**src/rtl/dm_cache_ctrl_pkg.sv**
```systemverilog
// Shared types for the direct-mapped cache: CPU/memory/store interfaces,
// address-split constants and the controller state enum.
package cache_def;

    localparam int TAG_MSB  = 31;
    localparam int TAG_LSB  = 14;
    localparam int IDX_MSB  = 13;
    localparam int IDX_LSB  = 4;
    localparam int WORD_MSB = 3;
    localparam int WORD_LSB = 2;

    localparam int TAG_W = TAG_MSB - TAG_LSB + 1;
    localparam int IDX_W = IDX_MSB - IDX_LSB + 1;

    typedef struct packed {
        logic             valid;
        logic             dirty;
        logic [TAG_W-1:0] tag;
    } cache_tag_type;

    typedef struct packed {
        logic [IDX_W-1:0] index;
        logic             we;
    } cache_req_type;

    typedef logic [127:0] cache_data_type;

    typedef struct packed {
        logic [31:0] addr;
        logic [31:0] data;
        logic        rw;
        logic        valid;
    } cpu_req_type;

    typedef struct packed {
        logic [31:0] data;
        logic        ready;
    } cpu_result_type;

    typedef struct packed {
        logic [31:0]  addr;
        logic [127:0] data;
        logic         rw;
        logic         valid;
    } mem_req_type;

    typedef struct packed {
        logic [127:0] data;
        logic         ready;
    } mem_data_type;

    typedef enum logic [2:0] {
        INIT,
        IDLE,
        COMPARE_TAG,
        WRITE_BACK,
        ALLOCATE
    } cache_state_e;

endpackage

```
**src/rtl/dm_cache_ctrl.sv**
```systemverilog
// Direct-mapped, write-back, write-allocate cache controller. Owns only the
// state register and the tag-clear sweep counter; every store, memory and
// CPU-side output is decoded combinationally from state plus inputs.
module dm_cache_ctrl
    import cache_def::*;
#(
    parameter int NUM_LINES     = 1024,
    parameter bit INIT_ON_RESET = 1'b1
) (
    input  logic           clk,
    input  logic           rst,
    input  cpu_req_type    cpu_req,
    output cpu_result_type cpu_res,
    output mem_req_type    mem_req,
    input  mem_data_type   mem_data,
    input  cache_tag_type  tag_read,
    output cache_req_type  tag_req,
    output cache_tag_type  tag_write,
    input  cache_data_type data_read,
    output cache_req_type  data_req,
    output cache_data_type data_write
);

    // The sweep counter doubles as the tag-store index, so NUM_LINES is
    // expected to match the 10-bit index field.
    localparam logic [IDX_W-1:0] LAST_IDX = IDX_W'(NUM_LINES - 1);

    cache_state_e     state_q, state_d;
    logic [IDX_W-1:0] initCnt_q, initCnt_d;

    logic [IDX_W-1:0] cpuIndex;
    logic [TAG_W-1:0] cpuTag;
    logic [6:0]       wordOff;
    logic             isHit;
    logic             addr_unused;

    assign cpuIndex    = cpu_req.addr[IDX_MSB:IDX_LSB];
    assign cpuTag      = cpu_req.addr[TAG_MSB:TAG_LSB];
    assign wordOff     = {cpu_req.addr[WORD_MSB:WORD_LSB], 5'b0};
    assign isHit       = tag_read.valid && (tag_read.tag == cpuTag);
    assign addr_unused = ^cpu_req.addr[1:0];

    // State and sweep counter; reset abandons any in-flight transaction.
    always_ff @(posedge clk) begin
        if (rst) begin
            if (INIT_ON_RESET) begin
                state_q <= INIT;
            end else begin
                state_q <= IDLE;
            end
            initCnt_q <= '0;
        end else begin
            state_q   <= state_d;
            initCnt_q <= initCnt_d;
        end
    end

    // Next-state and output decode; everything is forced to zero while reset is held.
    always_comb begin
        state_d        = state_q;
        initCnt_d      = initCnt_q;
        cpu_res        = '0;
        mem_req        = '0;
        tag_req.index  = cpuIndex;
        tag_req.we     = 1'b0;
        tag_write      = '0;
        data_req.index = cpuIndex;
        data_req.we    = 1'b0;
        data_write     = '0;

        if (rst) begin
            tag_req.index  = '0;
            data_req.index = '0;
        end else begin
            unique case (state_q)
                INIT: begin
                    tag_req.index = initCnt_q;
                    tag_req.we    = 1'b1;
                    initCnt_d     = initCnt_q + 1'b1;
                    if (initCnt_q == LAST_IDX) begin
                        state_d = IDLE;
                    end
                end

                IDLE: begin
                    if (cpu_req.valid) begin
                        state_d = COMPARE_TAG;
                    end
                end

                COMPARE_TAG: begin
                    if (isHit) begin
                        cpu_res.ready = 1'b1;
                        if (cpu_req.rw) begin
                            data_req.we                = 1'b1;
                            data_write                 = data_read;
                            data_write[wordOff +: 32]  = cpu_req.data;
                            tag_req.we                 = 1'b1;
                            tag_write.valid            = 1'b1;
                            tag_write.dirty            = 1'b1;
                            tag_write.tag              = cpuTag;
                        end else begin
                            cpu_res.data = data_read[wordOff +: 32];
                        end
                        state_d = IDLE;
                    end else if (tag_read.valid && tag_read.dirty) begin
                        state_d = WRITE_BACK;
                    end else begin
                        state_d = ALLOCATE;
                    end
                end

                WRITE_BACK: begin
                    mem_req.addr  = {tag_read.tag, cpuIndex, 4'b0};
                    mem_req.data  = data_read;
                    mem_req.rw    = 1'b1;
                    mem_req.valid = 1'b1;
                    if (mem_data.ready) begin
                        state_d = ALLOCATE;
                    end
                end

                ALLOCATE: begin
                    mem_req.addr  = {cpu_req.addr[31:4], 4'b0};
                    mem_req.rw    = 1'b0;
                    mem_req.valid = 1'b1;
                    if (mem_data.ready) begin
                        data_req.we     = 1'b1;
                        data_write      = mem_data.data;
                        tag_req.we      = 1'b1;
                        tag_write.valid = 1'b1;
                        tag_write.dirty = 1'b0;
                        tag_write.tag   = cpuTag;
                        state_d         = COMPARE_TAG;
                    end
                end

                default: begin
                    state_d = IDLE;
                end
            endcase
        end
    end

    // Once a request has been accepted the CPU must hold it unchanged until ready.
    property pCpuReqStable;
        @(posedge clk) disable iff (rst)
            (state_q != INIT && cpu_req.valid && !cpu_res.ready) |=> (cpu_req.valid && $stable(cpu_req));
    endproperty
    assert property (pCpuReqStable);

endmodule

```
**config.mk**
```make
export PLATFORM = ihp-sg13g2
export DESIGN_NAME = dm_cache_ctrl
export DESIGN_NICKNAME = d
export VERILOG_FILES = /design/src/rtl/dm_cache_ctrl_pkg.sv /design/src/rtl/dm_cache_ctrl.sv
export SDC_FILE = /design/constraint.sdc
export NUM_CORES = 1
export LEC_CHECK = 0
export ABC_AREA = 1
export BUFFER_PORTS_ARGS = -buffer_cell sg13g2_buf_4
export CAP_MARGIN = 20
export CORE_MARGIN = 35
export CORE_UTILIZATION = 43
export CTS_CLUSTER_DIAMETER = 120
export DETAILED_ROUTE_END_ITERATION = 8
export PLACE_DENSITY = 0.95
export SLEW_MARGIN = 20
export SYNTH_ARGS = -nofsm -noshare
export SYNTH_HDL_FRONTEND = slang
export SYNTH_SLANG_ARGS = --single-unit
```
**constraint.sdc**
```tcl
create_clock -name clk -period 1.7 [get_ports clk]
set_input_delay 0.34 -clock clk [delete_from_list [all_inputs] [get_ports clk]]
set_output_delay 0.34 -clock clk [all_outputs]
set_load 0.01 [all_outputs]
```
# --- Yosys cells after proc, flatten, opt, wreduce, memory -nomap -nowiden ---
# Cells that the tools add are included.
classes:
  addsub: 2
  eq_ne: 10
  shifts: 3
  muxes: 36
  reduce_logical: 4
op_table:
  columns: ["op", "n"]
  rows:
  - ["two-way mux 128 bit", 5]
  - ["case mux 128 bit (2 select lines)", 1]
  - ["two-way mux 162 bit", 1]
  - ["bitwise mux 128 bit", 1]
  - ["variable shift 32 x 9 -> 128 bit (first input constant)", 1]
  - ["variable part select 128 x 8 -> 32 bit", 1]
  - ["variable part select 32 x 9 -> 128 bit", 1]
  - ["two-way mux 33 bit", 3]
  - ["two-way mux 20 bit", 4]
  - ["case mux 32 bit (2 select lines)", 1]
  - ["case mux 20 bit (2 select lines)", 1]
  - ["two-way mux 32 bit", 1]
  - ["two-way mux 10 bit", 3]
  - ["== test 18 bit", 1]
  - ["two-way mux 3 bit", 6]
  - ["case mux 3 bit (5 select lines)", 1]
  - ["adder 10 x 1 -> 10 bit (second input constant)", 1]
  - ["== test 10 bit (second input constant)", 1]
  - ["negator 7 -> 9 bit", 1]
  - ["!= test 2 bit (second input constant)", 4]
  - ["== test 3 x 2 -> 1 bit (second input constant)", 2]
  - ["two-way mux 1 bit", 5]
  - ["case mux 2 bit (2 select lines)", 1]
  - ["AND reduction 4 bit", 1]
  - ["6 further kinds", 7]
word_totals:
  reg_bits: 13
  inputBits: 345
  elab_cells: 57

# --- Depth between registers and ports, before layout ---
# Gate-level depths: netlist of run 1.
logic_depth:
  depth_word: 7
  ltp_mapped: 13
  mapped_depth_nobuf: 10

# --- Worst setup path after synthesis of run 1 ---
# OpenSTA, ideal clock, no wires.
synth_path:
  path_type: "input -> output"
  from: "input cpu_req[49] in the netlist's numbering"
  to: "output data_write[118]"
  arrival_time_ps: 1221
  t_required_ps: 1360
  slack_ps: 139
  cell_stages: 13
  n_path_buf: 3
  cell_sequence: "inv_1 nand2_1 nand2_1 nor2_1 nand2_1 nor2_1 nand3_1 nor2_2 buf_8 buf_8 buf_8 nand3_1 nand2_1"
synth_between:
  elab_chain_len: 5
synth_lines:
  columns: ["element", "line_no", "source"]
  rows:
  - ["start, declared", "dm_cache_ctrl.sv:12", "input cpu_req_type cpu_req,"]
  - ["== test 18 bit", "dm_cache_ctrl.sv:40", "assign isHit = tag_read.valid && (tag_read.tag == cpuTag);"]
  - ["logical AND 1 bit", "dm_cache_ctrl.sv:40", null]
  - ["two-way mux 128 bit", "dm_cache_ctrl.sv:92", "if (isHit) begin"]
  - ["case mux 128 bit (2 select lines)", "dm_cache_ctrl.sv:75", "unique case (state_q)"]
  - ["two-way mux 128 bit", "dm_cache_ctrl.sv:71", "if (rst) begin"]
  - ["end, declared", "dm_cache_ctrl.sv:21", "output cache_data_type data_write"]
# Every way passes these cells.

# --- Worst setup path after layout of run 1 ---
layout_path:
  from: "input tag_read[4] in the netlist's numbering"
  to: "output data_write[97]"
layout_between:
  elab_chain_len: 5
layout_lines:
  columns: ["element", "line_no", "source"]
  rows:
  - ["start, declared", "dm_cache_ctrl.sv:16", "input cache_tag_type tag_read,"]
  - ["== test 18 bit", "dm_cache_ctrl.sv:40", null]
  - ["logical AND 1 bit", "dm_cache_ctrl.sv:40", null]
  - ["two-way mux 128 bit", "dm_cache_ctrl.sv:92", null]
  - ["case mux 128 bit (2 select lines)", "dm_cache_ctrl.sv:75", null]
  - ["two-way mux 128 bit", "dm_cache_ctrl.sv:71", null]
# Every way passes these cells.

==> results of run 1 <==
-- area by class of cell --
| class | instances | area (sq um) | share of cell area |
|---|---|---|---|
| clock buffers | 3 | 70.8 | 0.00259 |
| inverters | 202 | 1160 | 0.0425 |
| repair buffers | 1021 | 15300 | 0.560 |
| multi-input cells | 1147 | 10000 | 0.367 |
| tie cells | 17 | 123 | 0.00452 |
| clock inverters | 1 | 5.44 | 0.000200 |
| flip-flops and latches | 13 | 642 | 0.0235 |
-- Yosys cell counts, drive strengths merged --
cell      n  area [sq um]
nand2b    5          50.8
o21ai   156          1420
dfrbpq   13           637
a22oi    42           456
and3      1          12.7
nand3   133          1210
a21oi    87           953
and2      2          18.1
buf     124          1170
tiehi     1          7.26
nor4      2          32.7
tielo     1          7.26
nor3     15           143
xor2      4          58.1
nand2   466          3390
nor2b    37           336
nand4     1          10.9
and4      1          14.5
nor2    189          1390
xnor2     6          87.1
inv     202          1120
-- worst max-delay path by stage --
stage,from,to,slack (ps),depth (start not counted)
3_3_place_gp,tag_read[16],data_write[35],-230,15
2_1_floorplan,cpu_req[49],data_write[118],140,13
5_1_grt,tag_read[4],data_write[75],-480,16
4_1_cts,tag_read[0],data_write[113],-230,14
6_report,tag_read[4],data_write[97],-420,15
3_5_place_dp,cpu_req[59],data_write[102],-430,16
-- logic make-up after synthesis --
logic type | count (synthesis) | synth area share
flip-flops | 13 | 0.0509
buffers and inverters | 326 | 0.183
other | 2 | 0.00116
AO/OA/AOI/OAI | 285 | 0.226
AND/OR/NAND/NOR | 852 | 0.528
XOR/XNOR | 10 | 0.0116
-- what timing repair did --
action / 4_1_cts / 5_1_grt
endpoints found under the setup margin: 261 / 324
resized for setup: 161 / 163
cloned: 0 / 0
setup buffers: 8 / 32
pin swaps: 35 / 52
-- power groups by stage --
stage / clock network [mW] / logic, mW / registers (mW)
2_1_floorplan: 0 / 0.388 / 0.425
3_3_place_gp: 0 / 1.08 / 0.425
3_5_place_dp: 0 / 1.13 / 0.426
4_1_cts: 0.204 / 1.16 / 0.422
5_1_grt: 0.216 / 1.40 / 0.423
6_report: 0.211 / 1.37 / 0.423
-- worst min-delay path, delay by kind of cell, from the launching register on --
| family | cells | cell delay, ps |
|---|---|---|
| AND/OR/NAND/NOR | 2 | 130 |
| flip-flops | 1 | 200 |
-- flip-flops by register name, indices dropped and copies added, names as in the netlist --
signal     count
state_q        3
initCnt_q     10
-- stage by stage --
step	setup TNS, ps	util	setup WS (ps)	hold WS (ps)	area (sq um)
4_1_cts	-26850	0.909	-228	321	25800
3_3_place_gp	-28990	0.862	-227	299	24400
6_report	-52790	0.962	-421	366	27300
5_1_grt	-65760	0.962	-483	378	27300
3_5_place_dp	-42390	0.862	-428	299	24400
2_1_floorplan	0	-	139	285	12600
-- routing by layer --
layer,GRT usage,up-vias
Metal5,0.00898,-
Metal4,0.0569,346
Metal3,0.324,2741
Metal2,0.480,7919
Metal1,-,6505
==> key figures, run 1 <==
Clock tree
  • Clock-pin transition on the worst setup and hold timing paths: 30 ps
  • Post-CTS Hold Fix Bufs: 0
  • Worst-Skew Late Latency: 130 ps
  • Clock root cell: buf_8
  • CTS sink cnt: 13
  • CTS Buffer Depth: 2
  • # H-tree levels: 1
  • CTS tree: done
  • Cts bufs inserted: 3

Yosys
  • Syn. warnings: 1
  • Seq/Total Area, Yosys: 0.0509
  • Mapped Cells: 1488
  • Syn Std Cell Area: 0.0125 sq mm
  • Flops & latches, synth: 13
  • Yosys cell types: 32
  • Syn Area/Cell: 8.41 sq um

Worst setup path
  • Startpoint types: primary input
  • Crit path max fanout: 7
  • Critical path arrival: 1780 ps
  • WP data required: 1360 ps
  • Critical path's top delay family: simple AND/OR/NAND/NOR gates
  • Worst r2r src: state_q[2]$_SDFFE_PP0P_
  • CP peak stage delay: 200 ps
  • Worst reg2reg endpoint: initCnt_q[8]$_SDFFE_PP0P_
  • CP endpoint kind: output port
  • Kind of critical path: primary input to output port
  • Buffers and inverters on the worst path: 6
  • Crit path max-delay cell type: nand3_1
  • Depth of the most critical reg-to-reg path: 10
  • Critical-path cell list: buf_4, inv_1, nand2_1, nand2_2, nor2_2, nand2_2, nor2_2, nand3_1, nor2_2, buf_8, buf_16, buf_16, nand3_1, nand2_2, buf_4
  • R2R setup slack: 40 ps

Routing
  • Top layer used by detailed routing: Metal5
  • Vias per cell: 7.28
  • DRC: 0
  • Initial DRC count: 2560
  • Routed wl Metal3: 46200 microns
  • Initial DRT Pass Iterations: 5
  • Via Count: 17500
  • Antenna viol nets, final: 0
  • Routed len/inst: 48.1 microns
  • Total Wirelength: 116000 microns
  • Metal2 wire length: 42100 microns
  • WL Metal4: 24600 microns

Timing
  • Setup Viol. Count Final: 226
  • Relative slew slack: 0.885
  • Final Hold Viols: 0
  • Minimum clock period: 2120 ps
  • Final Cycle Share: 1.25
  • FMAX: 472 MHz
  • RSZ-0062 raised after global routing: yes
  • Slew Viols, Final: 0
  • Setup Skew: 2.68 ps
  • Max-fanout violation count: 0
  • Slew @ Worst Pin: 289 ps
  • Setup slack after layout: -421 ps

Die
  • Cell Rows: 44
  • TAP cells: 0
  • Full die area: 0.0579 sq mm
  • Initial Utilization: 0.441
  • Die height: 241 microns
  • Die Span X: 241 microns
  • Num ports: 710
  • Core box area: 0.0283 sq mm

Pwr
  • Int Pwr: 1.19 mW
  • VDD IR-drop max: 5280 uV
  • Sw Share: 0.405
  • Switching power: 811 uW
  • Power Density: 73.4 mW/mm^2
  • Comb pwr share: 0.683
  • Leakage power total: 555 nW
  • Overall Power: 2.00 mW
  • Clock Power Share: 0.106
  • Sequential power share: 0.211

Placed design
  • Placed instance count: 2363
  • HPWL after detailed placement: 81600 microns
  • GPL Wtd Cong: 0.741
  • Buffers on Ports: 703

Finish
  • Fillers: 417
  • Final cell count without fillers: 2404
  • ANT cells: 0
  • Area Overhead vs Synth: 118%
  • Layout Nets: 2750
  • Most common cell after layout, fill and taps aside: buf_4
  • Most frequent cells in the layout: buf_4 (622), nand2_1 (395), buf_1 (195)
  • Share of cells above drive strength 1: 0.417

Outcome
  • Failing checks: negative setup slack
  • Outcome: complete, but fails checks

Global routing
  • Overall routing resource usage: 0.212
  • First-pass GRT wire length: 132000 microns
  • Total gr overflow: 0
  • Largest net degree at the start of global routing: 9
  • Vias in the first global route: 13900
  • Initial antenna violation count: 0

Min path
  • Hold EP: initCnt_q[1]$_SDFFE_PP0P_
  • Classification of the worst-slack hold path: register to register
  • Hold depth: 2
  • Min-delay src: initCnt_q[1]$_SDFFE_PP0P_

Job
  • Max Cap Viol: 0
(Power assumes the default switching activity.)
==> inputs of run 2 (changes only) <==
Settings changed: ABC_AREA 1 to default, CELL_PAD_IN_SITES_DETAIL_PLACEMENT from default to 1, CELL_PAD_IN_SITES_GLOBAL_PLACEMENT from default to 1, CORE_UTILIZATION 43 to 26.
Clock period 1.7 ns to 2.1 ns, I/O delays scaled along.
==> key figures, run 2 <==
Outcome
  • Outcome: complete, but fails checks
  • Failing checks: negative setup slack

Finish
  • ANT cells: 0 (unchanged)
  • Final cell count without fillers: 1878 (-22%)
  • Top reg by flops: initCnt_q
  • Finished Cell Area: 0.0229 sq mm (-16%)
  • Most frequent cells in the layout: buf_4 (714), and2_1 (228), nand2_1 (152)
  • Most common cell after layout, fill and taps aside: buf_4
  • Biggest registers after layout: initCnt_q x10, state_q x3
  • Post-layout util: 0.537 (-0.425)
  • Max FFs per register: 10 (unchanged)
  • Share of cells above drive strength 1: 0.431 (+0.0140)
  • Layout Nets: 2224 (-19%)
  • Area Overhead vs Synth: 101%

Yosys
  • Commonest cells post-synth: and2_1 (229), a21oi_1 (152), nand2_1 (152), o21ai_1 (135), nor2b_1 (71)
  • Top_reg_cell synth: dfrbpq_1
  • Syn Area/Cell: 10.6 sq um (+26%)
  • Largest cells by area after synthesis: and2_1 (18%), a21oi_1 (12%), o21ai_1 (11%), mux4_1 (11%), nand2_1 (9.7%)
  • Syn. warnings: 1 (unchanged)
  • Yosys cell types: 34 (+6.3%)
  • Top cell type by total area after synthesis: and2_1
  • Top-count cell post-synth: and2_1
  • Seq/Total Area, Yosys: 0.0559 (+0.00492)
  • Syn Std Cell Area: 0.0114 sq mm (-8.8%)
  • Mapped Cells: 1079 (-27%)
  • Flops & latches, synth: 13 (unchanged)
  • Post-synth top area share: 0.182 (-0.0877)

Die
  • TAP cells: 0 (unchanged)
  • Initial Utilization: 0.267 (-0.174)
  • Full die area: 0.0781 sq mm (+35%)
  • Num ports: 710 (unchanged)
  • Die height: 279 microns (+16%)
  • Core box area: 0.0427 sq mm (+51%)
  • Cell Rows: 54 (+23%)
  • Die Span X: 279 microns (+16%)

Pwr
  • Leakage power total: 1270 nW (+130%)
  • Power Density: 102 mW/mm^2 (+39%)
  • Overall Power: 2.34 mW (+17%)
  • VDD IR-drop max: 4870 uV (-7.8%)

Timing
  • Setup Viol. Count Final: 29 (-87%)
  • Slew Viols, Final: 0 (unchanged)
  • Max-fanout violation count: 0 (unchanged)
  • FMAX: 460 MHz
  • Setup slack after layout: -73.1 ps (+347 ps)
  • RSZ-0062 raised after global routing: yes
  • Minimum clock period: 2170 ps
  • Setup Skew: 1.94 ps (-0.738 ps)
  • Hold WS: 351 ps (-15.5 ps)
  • Relative slew slack: 0.876 (-0.00876)
  • Final Cycle Share: 1.03
  • Slew @ Worst Pin: 311 ps (+22.0 ps)
  • Final setup TNS: -508 ps (+52280 ps)
  • Final Hold Viols: 0 (unchanged)

Worst setup path
  • Crit path max fanout: 8 (+1)
  • WP data required: 1680 ps (+320 ps)
  • CP endpoint kind: output port
  • Startpoint types: primary input
  • Critical path arrival: 1750 ps (-30 ps)
  • Kind of critical path: primary input to output port

Global routing
  • Largest net degree at the start of global routing: 9 (unchanged)
  • Overall routing resource usage: 0.146 (-0.0659)
  • Total gr overflow: 0 (unchanged)
  • First-pass GRT wire length: 119000 microns (-9.7%)
  • Vias in the first global route: 11500 (-18%)
  • Initial antenna violation count: 0 (unchanged)

Routing
  • Via Count: 11900 (-32%)
  • DRC: 0 (unchanged)
  • Top layer used by detailed routing: Metal5
  • Metal2 wire length: 47600 microns (+13%)
  • WL Metal4: 6540 microns (-73%)
  • Total Wirelength: 95700 microns (-17%)
  • Initial DRT Pass Iterations: 4 (-1)
  • Routed wl Metal3: 41400 microns (-10%)
  • Antenna viol nets, final: 0 (unchanged)
  • Initial DRC count: 1112 (-57%)
  • Routed len/inst: 50.9 microns (+5.8%)
  • Vias per cell: 6.35 (-13%)

Clock tree
  • CTS sink cnt: 13 (unchanged)
  • CTS tree: done
  • Cts bufs inserted: 3 (unchanged)
  • Worst-Skew Late Latency: 130 ps (about the same)
  • CTS Buffer Depth: 2 (unchanged)
  • Clock-pin transition on the worst setup and hold timing paths: 30 ps (about the same)
  • Clock root cell: buf_8
  • # H-tree levels: 1 (unchanged)

Placed design
  • GPL Wtd Cong: 0.709 (-4.4%)
  • Buffers on Ports: 703 (unchanged)
  • Dpl ws: -77.0 ps (+351 ps)
  • HPWL after detailed placement: 84000 microns (+2.9%)
  • Placed instance count: 1857 (-21%)
  • Cell Area, Placed: 0.0220 sq mm (-10%)

Min path
  • Classification of the worst-slack hold path: register to register

Job
  • Max Cap Viol: 0 (unchanged)
run 2: changes by cell type after synthesis, sizes merged, moves of 34 or more:
| cell | before | now |
|---|---|---|
| nand3 | 133 | 3 |
| a21oi | 87 | 152 |
| nand2 | 466 | 152 |
| and2 | 2 | 229 |
| nor2 | 189 | 30 |
| inv | 202 | 58 |
| nor2b | 37 | 71 |
run 2: routing by layer:
metal	track usage	vias up
Metal3	0.233	747
Metal5	0	-
Metal1	-	5213
Metal2	0.356	5948
Metal4	0.0103	12
run 2: what timing repair did:
item,in CTS,in global routing
hold buffers,0,0
setup endpoints to repair,129,186
gates cloned,0,0
setup buffers,9,8
resized for setup,3,70
pin swaps,16,111
run 2: layout make-up:
class	count	area, sq um
fill	3223	19800
timing repair buffer	891	12800
multi-input combinational	895	9030
sequential	13	637
inverter	58	316
tie	17	123
clock buffer	3	70.8
clock inverter	1	5.44
run 2: final timing paths:
kind / cells after the start / endpoint / startpoint / slack (ps)
setup / recovery: 11 / data_write[81] / cpu_req[65] / -70
hold / removal: 2 / initCnt_q[2]$_SDFFE_PP0P_ / initCnt_q[2]$_SDFFE_PP0P_ / 350
setup reg to reg: 6 / initCnt_q[8]$_SDFFE_PP0P_ / state_q[1]$_SDFFE_PP0P_ / 750
hold reg to reg: 2 / initCnt_q[2]$_SDFFE_PP0P_ / initCnt_q[2]$_SDFFE_PP0P_ / 350
run 2: cells by family after synthesis:
group / after synthesis / synth area share
other: 2 / 0.00127
multiplexers: 33 / 0.109
AND/OR/NAND/NOR: 518 / 0.388
buffers and inverters: 169 / 0.154
flip-flops: 13 / 0.0559
XOR/XNOR: 27 / 0.0344
AO/OA/AOI/OAI: 317 / 0.258
run 2: critical path: stages:
cell	delay, ps
buf_4	80
xnor2_1	150
nand4_1	170
nor2_2	90
nand4_1	110
buf_2	140
buf_16	110
buf_16	80
buf_4	90
o21ai_1	150
buf_4	150
run 2: where the power goes:
part / internal [mW] / switching, mW
clock network: 0.107 / 0.0672
logic: 0.908 / 0.851
registers: 0.386 / 0.0234
total: 1.40 / 0.942
==> inputs of run 3 (changes only) <==
--- a/config.mk
+++ b/config.mk
@@ -10,4 +10,5 @@
 export CELL_PAD_IN_SITES_DETAIL_PLACEMENT = 1
 export CELL_PAD_IN_SITES_GLOBAL_PLACEMENT = 1
+export CORE_ASPECT_RATIO = 1.5
 export CORE_MARGIN = 35
 export CORE_UTILIZATION = 26
==> constraint.sdc (replaced) <==
create_clock -name clk -period 2.1 [get_ports clk]
set_input_delay 0.21 -clock clk [delete_from_list [all_inputs] [get_ports clk]]
set_output_delay 0.21 -clock clk [all_outputs]
set_load 0.01 [all_outputs]
==> key figures, run 3 (synthesized netlist as in run 2, its figures left out) <==
Global routing
  • Largest net degree at the start of global routing: 9 (unchanged)
  • First-pass GRT wire length: 116000 microns (-2.4%)
  • Grt Metal2 use: 0.348 (-0.00787)
  • Initial antenna violation count: 0 (unchanged)
  • Metal4 global-route usage: 0.0119 (+0.00159)
  • Vias in the first global route: 11200 (-2.4%)
  • Overall routing resource usage: 0.142 (-0.00463)
  • Metal3 usage: 0.220 (-0.0129)
  • GRT busiest layer: Metal2
  • Total gr overflow: 0 (unchanged)

Pwr
  • Sequential power share: 0.179 (+0.004)
  • Sw Share: 0.394 (-0.00765)
  • Clock Power Share: 0.075 (about the same)
  • Power Density: 105 mW/mm^2 (+2.3%)
  • Overall Power: 2.25 mW (-3.8%)
  • Comb pwr share: 0.746 (-0.005)
  • Switching power: 889 uW (-5.7%)
  • Int Pwr: 1.36 mW (-2.6%)
  • Leakage power total: 1350 nW (+6.8%)
  • VDD IR-drop max: 4260 uV (-13%)

Routing
  • Antenna viol nets, final: 0 (unchanged)
  • Routed len/inst: 48.0 microns (-5.7%)
  • Initial DRC count: 1137 (+2.2%)
  • Vias per cell: 6.08 (-4.3%)
  • Via Count: 11200 (-6.0%)
  • DRC: 0 (unchanged)
  • Total Wirelength: 88600 microns (-7.4%)
  • Initial DRT Pass Iterations: 5 (+1)

Timing
  • Hold WS: 336 ps (-14.8 ps)
  • RSZ-0062 raised after global routing: no
  • Setup Skew: 0.422 ps (-1.52 ps)
  • Slew Viols, Final: 0 (unchanged)
  • Max-fanout violation count: 0 (unchanged)
  • Minimum clock period: 1910 ps (-263 ps)
  • FMAX: 524 MHz (+14%)
  • Final setup TNS: 0 ps (+508 ps)
  • Relative slew slack: 0.814 (-0.0624)
  • Final Hold Viols: 0 (unchanged)
  • Slew @ Worst Pin: 467 ps (+156 ps)
  • Final Cycle Share: 0.909 (-0.125)
  • Setup Viol. Count Final: 0 (-100%)

Clock tree
  • Clock root cell: buf_8
  • Postcts setup bufs: 0 (-9)
  • Post-CTS Hold Fix Bufs: 0 (unchanged)
  • Cts bufs inserted: 3 (unchanged)
  • Clock-pin transition on the worst setup and hold timing paths: 30 ps (about the same)
  • CTS Buffer Depth: 2 (unchanged)
  • Worst-Skew Late Latency: 130 ps (about the same)
  • CTS tree: done
  • # H-tree levels: 1 (unchanged)
  • Resized cells post-CTS: 0 (-3)
  • CTS sink cnt: 13 (unchanged)

Finish
  • Most frequent cells in the layout: buf_4 (707), and2_1 (229), nand2_1 (152), a21oi_1 (152), buf_1 (136)
  • Fillers: 3388 (+5.1%)
  • Max FFs per register: 10 (unchanged)
  • Post-layout util: 0.498 (-0.0387)
  • Finished Cell Area: 0.0216 sq mm (-6.0%)
  • Share of cells above drive strength 1: 0.395 (-0.0360)
  • ANT cells: 0 (unchanged)
  • Top reg by flops: initCnt_q
  • Area Overhead vs Synth: 89.1%
  • Most common cell after layout, fill and taps aside: buf_4
  • Layout Nets: 2190 (-1.5%)
  • Biggest registers after layout: initCnt_q x10, state_q x3

Worst setup path
  • Critical path's top delay family: simple AND/OR/NAND/NOR gates
  • Crit path max fanout: 8 (unchanged)
  • CP endpoint kind: output port
  • Startpoint types: register
  • Critical path arrival: 1700 ps (-50 ps)
  • Critical-path cell list: nand2b_1, nor3_1, and2_1, buf_8, buf_2, buf_1, nand2_1, o21ai_1, buf_4
  • WP data required: 1890 ps (+210 ps)
  • Crit path launch: state_q[0]$_SDFFE_PP0P_
  • Depth of the most critical reg-to-reg path: 6 (unchanged)
  • R2R setup slack: 810 ps (+60 ps)
  • Buffers and inverters on the worst path: 4 (-2)
  • Kind of critical path: register to output port
  • Crit path max-delay cell type: and2_1
  • Worst reg2reg endpoint: initCnt_q[8]$_SDFFE_PP0P_
  • CP peak stage delay: 300 ps (+130 ps)
  • Worst r2r src: state_q[1]$_SDFFE_PP0P_

Die
  • Cell Rows: 67 (+24%)
  • Full die area: 0.0787 sq mm (+0.78%)
  • Die height: 326 microns (+17%)
  • Die Span X: 241 microns (-14%)
  • Num ports: 710 (unchanged)
  • Core box area: 0.0433 sq mm (+1.3%)
  • TAP cells: 0 (unchanged)
  • Initial Utilization: 0.263 (-0.00345)

Min path
  • Hold EP: initCnt_q[8]$_SDFFE_PP0P_
  • Min-delay src: initCnt_q[8]$_SDFFE_PP0P_
  • Classification of the worst-slack hold path: register to register
  • Hold depth: 2 (unchanged)

Placed design
  • HPWL after detailed placement: 81500 microns (-3.0%)
  • Buffers on Ports: 703 (unchanged)
  • Cell Area, Placed: 0.0215 sq mm (-2.3%)
  • GPL Wtd Cong: 0.661 (-6.8%)

Outcome
  • Outcome: complete, no violations

Job
  • Max Cap Viol: 0 (unchanged)
-- run 3: changes by cell type in the layout (fill, tap and decap cells not counted), sizes merged --
cell	previous run	this run
buf	894	860
-- run 3: worst min-delay path: stages (launching register included) --
cell and delay, ps:
dfrbpq_1 200, o21ai_1 50, a21oi_1 50
-- run 3: final cells by class --
class                      instances  area (sq um)  share of cell area
clock buffer                       3          70.8             0.00328
clock inverter                     1          5.44            0.000252
timing repair buffer             857         11400               0.530
inverter                          58           316              0.0146
tie                               17           123             0.00572
sequential                        13           637              0.0295
multi-input combinational        895          8990               0.417
-- run 3: power groups by stage --
stage               Sequential (mW)  Combinational, mW  Clock, mW
floorplan                     0.401              0.724          0
global placement              0.404               1.61          0
detailed placement            0.406               1.67          0
CTS                           0.404               1.68      0.168
global route                  0.406               1.80      0.176
finish                        0.404               1.68      0.168
-- run 3: layer usage --
metal	vias up	wire (microns)
Metal4	13	5360
Metal5	-	188
Metal1	5153	-
Metal3	550	39100
Metal2	5490	43900
-- run 3: metrics by stage --
step           setup WS, ps  std cells
3_3_place_gp            258       1840
4_1_cts                 156       1844
5_1_grt                41.9       1844
2_1_floorplan           795       1094
3_5_place_dp            188       1840
6_report                190       1844
-- run 3: worst max-delay path by stage --
stage,endpoint,slack (ps),depth (start not counted)
final,data_write[115],190,9
after floorplan,tag_write[19],790,9
after global routing,data_write[115],40,9
after CTS,data_write[115],160,9
after detailed placement,data_write[45],190,10
after global placement,data_write[45],260,10
